==> src/rtl/dmem_arbiter_if.sv <==
// Shared data-memory arbiter bus: two requester ports plus the memory-side
// read/write channel. The arbiter takes the slave view; the requesters and
// the memory model together take the master view.
interface dmem_arbiter_if;
   // requester port 0 (load/store unit) and port 1 (DMA/debug)
   logic        req0, req1;
   logic        wr0, wr1;
   logic [31:0] addr0, addr1;
   logic [31:0] wdata0, wdata1;
   logic        ack0, ack1;
   logic        err0, err1;
   logic [31:0] rdata0, rdata1;
   logic        busy;

   // memory side
   logic        re, we;
   logic [31:0] Ra, Wa, Din;
   logic [31:0] Dout;

   modport slave (
      input  req0, req1, wr0, wr1, addr0, addr1, wdata0, wdata1, Dout,
      output ack0, ack1, err0, err1, rdata0, rdata1, busy,
             re, we, Ra, Wa, Din
   );

   modport master (
      output req0, req1, wr0, wr1, addr0, addr1, wdata0, wdata1, Dout,
      input  ack0, ack1, err0, err1, rdata0, rdata1, busy,
             re, we, Ra, Wa, Din
   );
endinterface

==> src/rtl/dmem_arbiter.sv <==
// Two-port round-robin arbiter in front of a single-ported data memory.
// One transaction in flight at a time; each one takes IDLE -> ACCESS -> RESP.
//
//   state  | meaning
//   -------+---------------------------------------------------------------
//   IDLE   | waiting; on any req, pick a winner and latch its wr/addr/wdata
//   ACCESS | drive the memory for one cycle; capture read data / range error
//   RESP   | one-cycle ack (and err) to the winner; record it as last grant
module dmem_arbiter #(
   parameter int unsigned DEPTH    = 4500,
   parameter int unsigned P0_FIRST = 1
) (
   input logic           C,
   input logic           R,
   dmem_arbiter_if.slave bus
);

   typedef enum logic [1:0] {
      IDLE   = 2'd0,
      ACCESS = 2'd1,
      RESP   = 2'd2
   } state_t;

   localparam logic [31:0] DEPTH_W    = 32'(DEPTH);
   localparam logic        FIRST_PORT = (P0_FIRST != 0) ? 1'b0 : 1'b1;

   state_t      state_q, state_d;
   logic        win_q, win_d;
   logic        wr_q, wr_d;
   logic [31:0] addr_q, addr_d;
   logic [31:0] wdata_q, wdata_d;
   logic        last_q, last_d;
   logic        last_vld_q, last_vld_d;
   logic [31:0] rdata0_q, rdata0_d;
   logic [31:0] rdata1_q, rdata1_d;
   logic        err_q, err_d;

   logic        in_range;
   logic [31:0] rd_val;

   // unsigned 32-bit compare, so huge addresses are out of range too
   assign in_range = (addr_q < DEPTH_W);

   // next-state, arbitration and capture logic
   always_comb begin
      state_d    = state_q;
      win_d      = win_q;
      wr_d       = wr_q;
      addr_d     = addr_q;
      wdata_d    = wdata_q;
      last_d     = last_q;
      last_vld_d = last_vld_q;
      rdata0_d   = rdata0_q;
      rdata1_d   = rdata1_q;
      err_d      = err_q;
      rd_val     = in_range ? bus.Dout : 32'h0;

      case (state_q)
         IDLE: begin
            if (bus.req0 || bus.req1) begin
               // contention goes to the port not served last; before any
               // grant has happened the configured port is favoured
               if (bus.req0 && bus.req1) begin
                  win_d = last_vld_q ? ~last_q : FIRST_PORT;
               end else begin
                  win_d = bus.req1;
               end
               wr_d    = win_d ? bus.wr1    : bus.wr0;
               addr_d  = win_d ? bus.addr1  : bus.addr0;
               wdata_d = win_d ? bus.wdata1 : bus.wdata0;
               state_d = ACCESS;
            end
         end
         ACCESS: begin
            err_d = !in_range;
            // reads load the winner's register; an out-of-range access
            // forces it to zero; in-range writes leave it alone
            if (!wr_q || !in_range) begin
               if (win_q) begin
                  rdata1_d = rd_val;
               end else begin
                  rdata0_d = rd_val;
               end
            end
            state_d = RESP;
         end
         RESP: begin
            last_d     = win_q;
            last_vld_d = 1'b1;
            state_d    = IDLE;
         end
         default: begin
            state_d = IDLE;
         end
      endcase
   end

   // state registers with synchronous reset
   always_ff @(posedge C) begin
      if (R) begin
         state_q    <= IDLE;
         win_q      <= 1'b0;
         wr_q       <= 1'b0;
         addr_q     <= 32'h0;
         wdata_q    <= 32'h0;
         last_q     <= 1'b0;
         last_vld_q <= 1'b0;
         rdata0_q   <= 32'h0;
         rdata1_q   <= 32'h0;
         err_q      <= 1'b0;
      end else begin
         state_q    <= state_d;
         win_q      <= win_d;
         wr_q       <= wr_d;
         addr_q     <= addr_d;
         wdata_q    <= wdata_d;
         last_q     <= last_d;
         last_vld_q <= last_vld_d;
         rdata0_q   <= rdata0_d;
         rdata1_q   <= rdata1_d;
         err_q      <= err_d;
      end
   end

   // Enables are gated by R so a reset landing mid-ACCESS kills the access
   // before the memory commits it.
   assign bus.re     = (state_q == ACCESS) && in_range && !wr_q && !R;
   assign bus.we     = (state_q == ACCESS) && in_range &&  wr_q && !R;
   assign bus.Ra     = addr_q;
   assign bus.Wa     = addr_q;
   assign bus.Din    = wdata_q;

   assign bus.busy   = (state_q == ACCESS) || (state_q == RESP);
   assign bus.ack0   = (state_q == RESP) && !win_q;
   assign bus.ack1   = (state_q == RESP) &&  win_q;
   assign bus.err0   = bus.ack0 && err_q;
   assign bus.err1   = bus.ack1 && err_q;
   assign bus.rdata0 = rdata0_q;
   assign bus.rdata1 = rdata1_q;

endmodule

==> src/flat_wrapper.sv <==
// flat-port wrapper written by rule: the top's interface ports become plain ports
module dmem_arbiter_flat 
#(
   parameter int unsigned DEPTH    = 4500,
   parameter int unsigned P0_FIRST = 1
)
  (C, R, bus_req0, bus_req1, bus_wr0, bus_wr1, bus_addr0, bus_addr1, bus_wdata0, bus_wdata1, bus_Dout, bus_ack0, bus_ack1, bus_err0, bus_err1, bus_rdata0, bus_rdata1, bus_busy, bus_re, bus_we, bus_Ra, bus_Wa, bus_Din);
  dmem_arbiter_if bus_i ();
  input logic C;
  input logic R;
  input wire logic [$bits(bus_i.req0)-1:0] bus_req0;
  input wire logic [$bits(bus_i.req1)-1:0] bus_req1;
  input wire logic [$bits(bus_i.wr0)-1:0] bus_wr0;
  input wire logic [$bits(bus_i.wr1)-1:0] bus_wr1;
  input wire logic [$bits(bus_i.addr0)-1:0] bus_addr0;
  input wire logic [$bits(bus_i.addr1)-1:0] bus_addr1;
  input wire logic [$bits(bus_i.wdata0)-1:0] bus_wdata0;
  input wire logic [$bits(bus_i.wdata1)-1:0] bus_wdata1;
  input wire logic [$bits(bus_i.Dout)-1:0] bus_Dout;
  output wire logic [$bits(bus_i.ack0)-1:0] bus_ack0;
  output wire logic [$bits(bus_i.ack1)-1:0] bus_ack1;
  output wire logic [$bits(bus_i.err0)-1:0] bus_err0;
  output wire logic [$bits(bus_i.err1)-1:0] bus_err1;
  output wire logic [$bits(bus_i.rdata0)-1:0] bus_rdata0;
  output wire logic [$bits(bus_i.rdata1)-1:0] bus_rdata1;
  output wire logic [$bits(bus_i.busy)-1:0] bus_busy;
  output wire logic [$bits(bus_i.re)-1:0] bus_re;
  output wire logic [$bits(bus_i.we)-1:0] bus_we;
  output wire logic [$bits(bus_i.Ra)-1:0] bus_Ra;
  output wire logic [$bits(bus_i.Wa)-1:0] bus_Wa;
  output wire logic [$bits(bus_i.Din)-1:0] bus_Din;
  assign bus_i.req0 = bus_req0;
  assign bus_i.req1 = bus_req1;
  assign bus_i.wr0 = bus_wr0;
  assign bus_i.wr1 = bus_wr1;
  assign bus_i.addr0 = bus_addr0;
  assign bus_i.addr1 = bus_addr1;
  assign bus_i.wdata0 = bus_wdata0;
  assign bus_i.wdata1 = bus_wdata1;
  assign bus_i.Dout = bus_Dout;
  assign bus_ack0 = bus_i.ack0;
  assign bus_ack1 = bus_i.ack1;
  assign bus_err0 = bus_i.err0;
  assign bus_err1 = bus_i.err1;
  assign bus_rdata0 = bus_i.rdata0;
  assign bus_rdata1 = bus_i.rdata1;
  assign bus_busy = bus_i.busy;
  assign bus_re = bus_i.re;
  assign bus_we = bus_i.we;
  assign bus_Ra = bus_i.Ra;
  assign bus_Wa = bus_i.Wa;
  assign bus_Din = bus_i.Din;
  dmem_arbiter #(.DEPTH(DEPTH), .P0_FIRST(P0_FIRST)) u_core (.C(C), .R(R), .bus(bus_i));
endmodule
==> config.mk <==
export PLATFORM = asap7
export DESIGN_NAME = dmem_arbiter_flat
export DESIGN_NICKNAME = d
export VERILOG_FILES = /design/src/rtl/dmem_arbiter_if.sv /design/src/rtl/dmem_arbiter.sv /design/src/flat_wrapper.sv
export SDC_FILE = /design/constraint.sdc
export NUM_CORES = 1
export LEC_CHECK = 0
export BUFFER_PORTS_ARGS = -buffer_cell BUFx4_ASAP7_75t_R
export CAP_MARGIN = 10
export CORE_UTILIZATION = 50
export CORNER = TC
export DETAILED_ROUTE_END_ITERATION = 10
export PLACE_DENSITY = 0.81
export SLEW_MARGIN = 20
export SYNTH_ARGS = -nofsm -noshare
export SYNTH_HDL_FRONTEND = slang
export SYNTH_SLANG_ARGS = --single-unit
==> constraint.sdc <==
# times in ps, capacitances in fF
create_clock -name C -period 370 [get_ports C]
set_input_delay 37 -clock C [delete_from_list [all_inputs] [get_ports C]]
set_output_delay 37 -clock C [all_outputs]
set_load 1 [all_outputs]
After elaboration in Yosys (flattened, before gate mapping)
Index checks and enable logic that the tools add are counted.
{"block": "word_totals", "inputBits": 166, "ff_bits": 135, "output_inout_bits": 167, "elab_cells": 47}
{"block": "classes", "n_reduce_logical": 21, "bitwise_logic": 2, "eq_ne": 3, "n_lt_le_gt_ge": 1, "muxes": 10}
{"operator": "$mux W32", "count": 3}
{"operator": "$lt A32 B13 Y1 const B", "count": 1}
{"operator": "$logic_and A1 B1 Y1", "count": 10}
{"operator": "$reduce_and A3 Y1", "count": 2}
{"operator": "$mux W1", "count": 5}
{"operator": "$logic_not A1 Y1", "count": 4}
{"operator": "$pmux W2 S2", "count": 1}
{"operator": "$logic_or A1 B1 Y1", "count": 3}
{"operator": "$eq A2 B1 Y1 const B", "count": 1}
{"operator": "$eq A2 B2 Y1 const B", "count": 1}
{"operator": "$logic_not A2 Y1", "count": 1}
{"operator": "$mux W2", "count": 1}
{"operator": "$ne A2 B1 Y1 const B", "count": 1}
{"operator": "$not A1 Y1", "count": 2}
{"operator": "$reduce_and A2 Y1", "count": 1}

Longest topological paths before layout
Gate-level depths: netlist (run 1).
{"block": "logic_depth", "depth_word": 6, "depth_mapped": 7, "depth_no_buf": 5}

Least setup slack after synthesis (run 1)
OpenSTA, ideal clock, no wires.
{"block": "synth_timing", "path_type": "reg-to-reg", "start": "reg u_core.addr_q[25] (netlist: u_core.bus.Ra[25])", "end": "reg u_core.rdata1_q[0] (netlist: u_core.bus.rdata1[0])", "path_stages_with_launch": 8, "required_ps": 352.1, "period_less_slack_ps": 271.0, "path_slack_ps": 99.0, "arrival_ps": 253.1, "cell_sequence": "DFFHQNx1 -> AND4x1 -> AND3x1 -> AND4x2 -> BUFx6f -> BUFx4f -> OA211x2 -> AO21x2"}
{"block": "synth_via", "elab_chain_len": 4}
{"element": "from (decl)", "line_no": "dmem_arbiter.sv:30", "text": "logic [31:0] addr_q, addr_d;"}
{"element": "from (signal assigned)", "line_no": "dmem_arbiter.sv:115", "text": "addr_q <= addr_d;"}
{"element": "$lt A32 B13 Y1 *", "line_no": "dmem_arbiter.sv:42", "text": "assign in_range = (addr_q < DEPTH_W);"}
{"element": "$logic_not A1 Y1", "line_no": "dmem_arbiter.sv:78", "text": "if (!wr_q || !in_range) begin"}
{"element": "$logic_or A1 B1 Y1", "line_no": "dmem_arbiter.sv:78"}
{"element": "$reduce_and A3 Y1 (no line)"}
{"element": "to (signal assigned)", "line_no": "dmem_arbiter.sv:120", "text": "rdata1_q <= rdata1_d;"}
{"element": "to (decl)", "line_no": "dmem_arbiter.sv:35", "text": "logic [31:0] rdata1_q, rdata1_d;"}
Every way passes the cells marked *; elsewhere a longest branch is shown, timed or not.
A chain may end at the register's enable or synchronous reset.

Final worst setup path (run 1)
{"block": "layout_timing", "start": "reg u_core.addr_q[18] (netlist: u_core.bus.Ra[18])", "end": "out bus_re"}
{"block": "layout_via", "elab_chain_len": 4}
{"element": "$lt A32 B13 Y1", "line_no": "dmem_arbiter.sv:42"}
{"element": "$logic_and A1 B1 Y1 (3 in a row)", "line_no": "dmem_arbiter.sv:127", "text": "assign bus.re = (state_q == ACCESS) && in_range && !wr_q && !R;"}
{"element": "to (decl)", "line_no": "flat_wrapper.sv:27", "text": "output wire logic [$bits(bus_i.re)-1:0] bus_re;"}
No other way between the ends.

==> results of run 1 <==
synthesized netlist by cell type, drive strengths merged:
library cell    n
DFFHQN        135
AND3           75
BUF           104
AO21          131
AO32            1
OAI21           2
AOI21           1
INV           136
NOR2            3
OR2             1
AND5            1
OR3             3
OA211         129
AOI211          2
AND2           39
NAND2          70
AND4            7
area by class of cell:
type | count | area, um^2
fillers | 1058 | 57.6
inverters | 136 | 5.96
clock inverters | 7 | 0.583
repair buffers | 353 | 35.8
clock buffers | 25 | 5.12
flip-flops and latches | 135 | 39.4
multi-input cells | 465 | 45.9
well taps | 102 | 2.97
logic make-up after synthesis:
kind of cell,count (synthesis),share of synthesized area
AO/OA/AOI/OAI,266,0.284
buffers and inverters,240,0.143
AND/OR/NAND/NOR,199,0.178
flip-flops,135,0.396
where the power goes:
group | internal [uW] | total (uW) | switching, uW
Combinational | 159 | 269 | 109
Sequential | 471 | 493 | 22.2
Clock | 293 | 472 | 179
Total | 923 | 1230 | 310
worst max-delay path by stage:
stage | start | endpoint | slack, ps
3_3_place_gp | u_core.bus.Ra[26]$_SDFFE_PP0P_ | u_core.bus.rdata1[14]$_SDFFE_PP0P_ | 60
4_1_cts | u_core.bus.Ra[18]$_SDFFE_PP0P_ | bus_re | 12
5_1_grt | u_core.bus.Ra[18]$_SDFFE_PP0P_ | bus_we | 2
3_5_place_dp | u_core.bus.Ra[23]$_SDFFE_PP0P_ | u_core.bus.rdata1[10]$_SDFFE_PP0P_ | 57
2_1_floorplan | u_core.bus.Ra[25]$_SDFFE_PP0P_ | u_core.bus.rdata1[0]$_SDFFE_PP0P_ | 99
6_report | u_core.bus.Ra[18]$_SDFFE_PP0P_ | bus_re | 11
worst min-delay path, stage by stage:
cell and delay (ps):
BUFx4 22, AND2x2 20, AO21x1 20
registers in the layout, indices dropped and copies added, names as in the netlist:
register           flops
u_core.bus.Din        32
u_core.bus.Ra         32
u_core.bus.rdata0     32
u_core.bus.rdata1     32
u_core.err_q           1
u_core.last_q          1
u_core.last_vld_q      1
u_core.state_q         2
u_core.win_q           1
u_core.wr_q            1
stage by stage:
step                      std cells  instance area, um^2  worst slack [ps]  power, uW   util
after floorplan                 840                 99.5              99.0        665      -
after global placement         1185                  130              60.0        772  0.670
after detailed placement       1185                  130              56.8        773  0.670
after CTS                      1219                  135              11.8       1240  0.700
after global routing           1223                  136              2.39       1260  0.702
final                          1223                  136              11.4       1230  0.702
timing repair:
action,CTS,global route
setup buffers,0,0
hold endpoints to repair,4,5
hold buffers,2,4
gates resized for setup,0,0
per-layer routing:
metal / track usage / up-vias / wire length, um
M1: - / 3321 / -
M2: 0.253 / 4297 / 913
M3: 0.201 / 632 / 1090
M4: 0.0726 / 165 / 384
M5: 0.0498 / 0 / 164
M6: 0 / 0 / 0
M7: 0 / - / 0
cell usage in the layout (no fill, tap or decap), drive strengths merged, types with 2 or more instances in the layout:
| cell type | Yosys | routed |
|---|---|---|
| OAI21 | 2 | 2 |
| OR3 | 3 | 3 |
| OA211 | 129 | 129 |
| NOR2 | 3 | 3 |
| AO21 | 131 | 131 |
| AND4 | 7 | 7 |
| AND2 | 39 | 39 |
| AND3 | 75 | 75 |
| AOI211 | 2 | 2 |
| NAND2 | 70 | 70 |
| INV | 136 | 143 |
| BUF | 104 | 378 |
| DFFHQN | 135 | 135 |
==> flow_summary.ini, run 1 <==
[synth]
syn_avg_cell_area_um2 = 0.118
syn-cell-area_um2 = 99.5
seq_area_frac_synth = 0.396
ys_ff_latch = 135
synthTopCellsByArea = DFFHQNx1 40%, OA211x2 15%, BUFx2 6.6%, AND3x1 6.6%, AO21x2 6.4%
yosysTopAreaCell = DFFHQNx1
syn-num-nets = 1006
synth_top_area_frac = 0.396
postSynthCellCount = 840
yosysUniqueCellTypes = 23
yosysWarnings = 1

[routing]
wl_per_cell_um = 2.09
drtIter0Drc = 206
drt-total-wl_mm = 2.56
vias_per_cell = 6.88
drc = 0
ant_nets = 0
num_vias = 8415
first_pass_iters = 3

[worst_setup_path]
worst-setup-path-type = reg2out
path_delay_family = simple AND/OR/NAND/NOR gates
end_kind = output port
slowest_delay_ps = 63
slowest_stage = DFFHQNx1
r2r-end = u_core.bus.rdata1[6]$_SDFFE_PP0P_
r2r_cells = 6
crit_chain = AND4x1 -> AND2x2 -> AND3x1 -> AND4x1 -> AND3x1 -> BUFx4
cp.depth = 6
cp_max_fo = 3
cp.arrival_ps = 322
r2r_start = u_core.bus.Ra[23]$_SDFFE_PP0P_
r2r_slack_ps = 40
cp-start-kind = flip-flop
required_ps = 333
path_buf_inv = 1

[job]
maxCapViolCount = 0

[global_route]
grt_overflow = 0
grt_max_degree = 87
grt_pass1_vias = 7867
grt_first_pass_wirelength_mm = 3.90
groute.usage.overall = 0.116

[cts]
clk_pin_slew_worst_paths_ps = 15
clock_path_buffers = 2
clk_latency_ps = 84
cts_tree = done
cts_sinks = 135
cts_buffers = 17
clockRootBuffer = BUFx4
h-tree-depth = 4

[timing]
finalMaxSlewViolations = 0
slew_headroom = 0.558
totalNegativeSetupSlack_ps = 0
max_freq_mhz = 2790
rsz0062_at_grt = no
fin_skew_ps = 5.68
setup_violations = 0
finalCritPeriodShare = 0.969
worstMarginPinSlew_ps = 141
min_period_ps = 359
finalHoldViolCount = 0
holdWs_ps = 3.92

[hold_path]
worstHoldEndpoint = u_core.bus.rdata0[19]$_SDFFE_PP0P_
hold_start = bus_Dout[19]
min_path_cells = 3
min_path_type = in2reg

[die]
die_w_um = 16.1
dieArea_um2 = 259
die_height_um = 16.1
coreArea_um2 = 193
ios = 333
floorplan.rows = 51
initial_utilization = 0.515

[finish]
antenna_cells = 0
nets = 1274
drive_above_1_share = 0.553
area_growth_pct = 36.4

[place]
place_hpwl_mm = 1.93
port_buffers = 332
gp_congestion = 0.577

[power]
p_leak_uw = 0.146
power.density_nw_per_um2 = 9090
ir_drop_v = 0.00321

[outcome]
status = completed
No activity file was read; power rests on OpenSTA's default activity.
==> inputs of run 2 (changes only) <==
==> constraint.sdc (replaced) <==
# times in ps, capacitances in fF
create_clock -name C -period 370 [get_ports C]
set_input_delay 74 -clock C [delete_from_list [all_inputs] [get_ports C]]
set_output_delay 74 -clock C [all_outputs]
set_load 1 [all_outputs]
==> run 2 against run 1 <==
Compared with the run above:
- the flow now finishes with violations (setup timing)
- fmax fell by 6.1%
- total power up 3.7%
- first-iteration DRC count decreased by 5.3%
- critical path depth stayed put
- critical path type unchanged
- non-clock buffer count is 7 higher
- clock power grew 8.1%
- sequential share of layout area shrank 0.32 points
- sequential power hardly changed
- core utilization grew 0.78 points
- register-to-register slack is essentially flat
- global-route usage increased by 0.35 points
==> flow_summary.ini, run 2 (same netlist as run 1, synthesis figures left out) <==
[global_route]
grt_overflow = 0
grt_first_pass_wirelength_mm = 4.02
grt_max_degree = 94
grt_pass1_vias = 8032
groute.usage.overall = 0.119

[timing]
finalHoldViolCount = 0
finalMaxSlewViolations = 0
min_period_ps = 382
slew_headroom = 0.430
fin_ws_ps = -12.0
finalCritPeriodShare = 1.03
totalNegativeSetupSlack_ps = -23.6
worstMarginPinSlew_ps = 183
fin_skew_ps = 5.79
max_freq_mhz = 2620
rsz0062_at_grt = yes
setup_violations = 2

[routing]
first_pass_iters = 4
num_vias = 8485
wl_per_cell_um = 2.14
wl_m2_um = 918
ant_nets = 0
drt-total-wl_mm = 2.63
drtIter0Drc = 195
routed.top_layer = M5
vias_per_cell = 6.90
drc = 0
dr_wl_m3_mm = 1.14
m4_length_um = 411

[cts]
clk_pin_slew_worst_paths_ps = 17
cts_buffers = 17
cts_sinks = 135
clock_path_buffers = 2
clk_latency_ps = 85
clockRootBuffer = BUFx4
cts_tree = done
h-tree-depth = 4

[finish]
final_common_cell = BUFx4
final_util = 0.710
final_cell_mix = 331 x BUFx4, 135 x INVx1, 135 x DFFHQNx1, 129 x OA211x2, 75 x AND3x1
antenna_cells = 0
area_growth_pct = 37.9
nets = 1281
fin_cells = 1230
design_area_um2 = 137
drive_above_1_share = 0.556

[worst_setup_path]
path_buf_inv = 1
slowest_stage = DFFHQNx1
cp-start-kind = flip-flop
cp.arrival_ps = 308
setup.worst_path.start = u_core.bus.Ra[17]$_SDFFE_PP0P_
cp_max_fo = 2
slowest_delay_ps = 56
r2r_start = u_core.bus.Ra[23]$_SDFFE_PP0P_
required_ps = 296
path_delay_family = simple AND/OR/NAND/NOR gates
worst-setup-path-type = reg2out
crit_chain = AND4x1 -> AND2x2 -> AND3x1 -> AND4x1 -> AND3x1 -> BUFx4f
end_kind = output port

[die]
floorplan.rows = 51
die_w_um = 16.1
die_height_um = 16.1
initial_utilization = 0.515
coreArea_um2 = 193
dieArea_um2 = 259
ios = 333

[power]
ir_drop_v = 0.00394
p_leak_uw = 0.149
power.density_nw_per_um2 = 9320

[place]
gp_congestion = 0.568
dpl_cell_area_um2 = 130
place_hpwl_mm = 1.93
port_buffers = 332
pre_cts_slack_ps = 57.8
dp.cells = 1183

[outcome]
violations = setup timing
status = finished, violations left

[job]
maxCapViolCount = 0

[hold_path]
min_path_type = in2reg
hold_start = R
## run 2: where the power goes
group	total (uW)	internal [uW]	switching, uW
sequential	490	470	20.3
combinational	280	166	114
clock	510	318	191
total	1280	954	325
## run 2: repair_timing
item,4_1_cts,5_1_grt
setup buffers,13,2
hold buffers,0,0
resized for setup,2,0
setup endpoints to repair,2,2
pin swaps,5,0
## run 2: path summary, 6_finish.rpt
check / to / slack [ps] / cells past startpoint
setup / recovery: bus_we / -12 / 6
setup reg to reg: u_core.bus.rdata1[13]$_SDFFE_PP0P_ / 42 / 6
hold / removal: u_core.last_vld_q$_SDFFE_PP0P_ / 10 / 2
hold reg to reg: u_core.last_vld_q$_SDFFE_PP0P_ / 57 / 1
## run 2: metrics by stage
stage               hold WS, ps  total power, uW
CTS                        9.49             1280
finish                     10.4             1280
global placement           56.2              772
floorplan                  53.9              665
detailed placement         56.2              774
global route               8.98             1310
## run 2: worst reg2reg max path, stage delays in order (launching register included)
cell      delay (ps)
DFFHQNx1          62
AND4x1            42
AND3x1            34
AND4x2            50
BUFx6f            39
OA211x2           70
AO21x2            17
## run 2: layout make-up
class / instances / area, um^2
fill: 1007 / 56.1
tap: 102 / 2.97
clock inverter: 8 / 1.01
sequential: 135 / 39.4
inverter: 136 / 5.96
multi-input combinational: 465 / 45.9
timing repair buffer: 360 / 36.7
clock buffer: 24 / 5.37
## run 2: layer usage
layer | up-vias | track usage
M3 | 681 | 0.211
M6 | 0 | 0
M1 | 3335 | -
M4 | 161 | 0.0781
M2 | 4308 | 0.253
M7 | - | 0
M5 | 0 | 0.0517
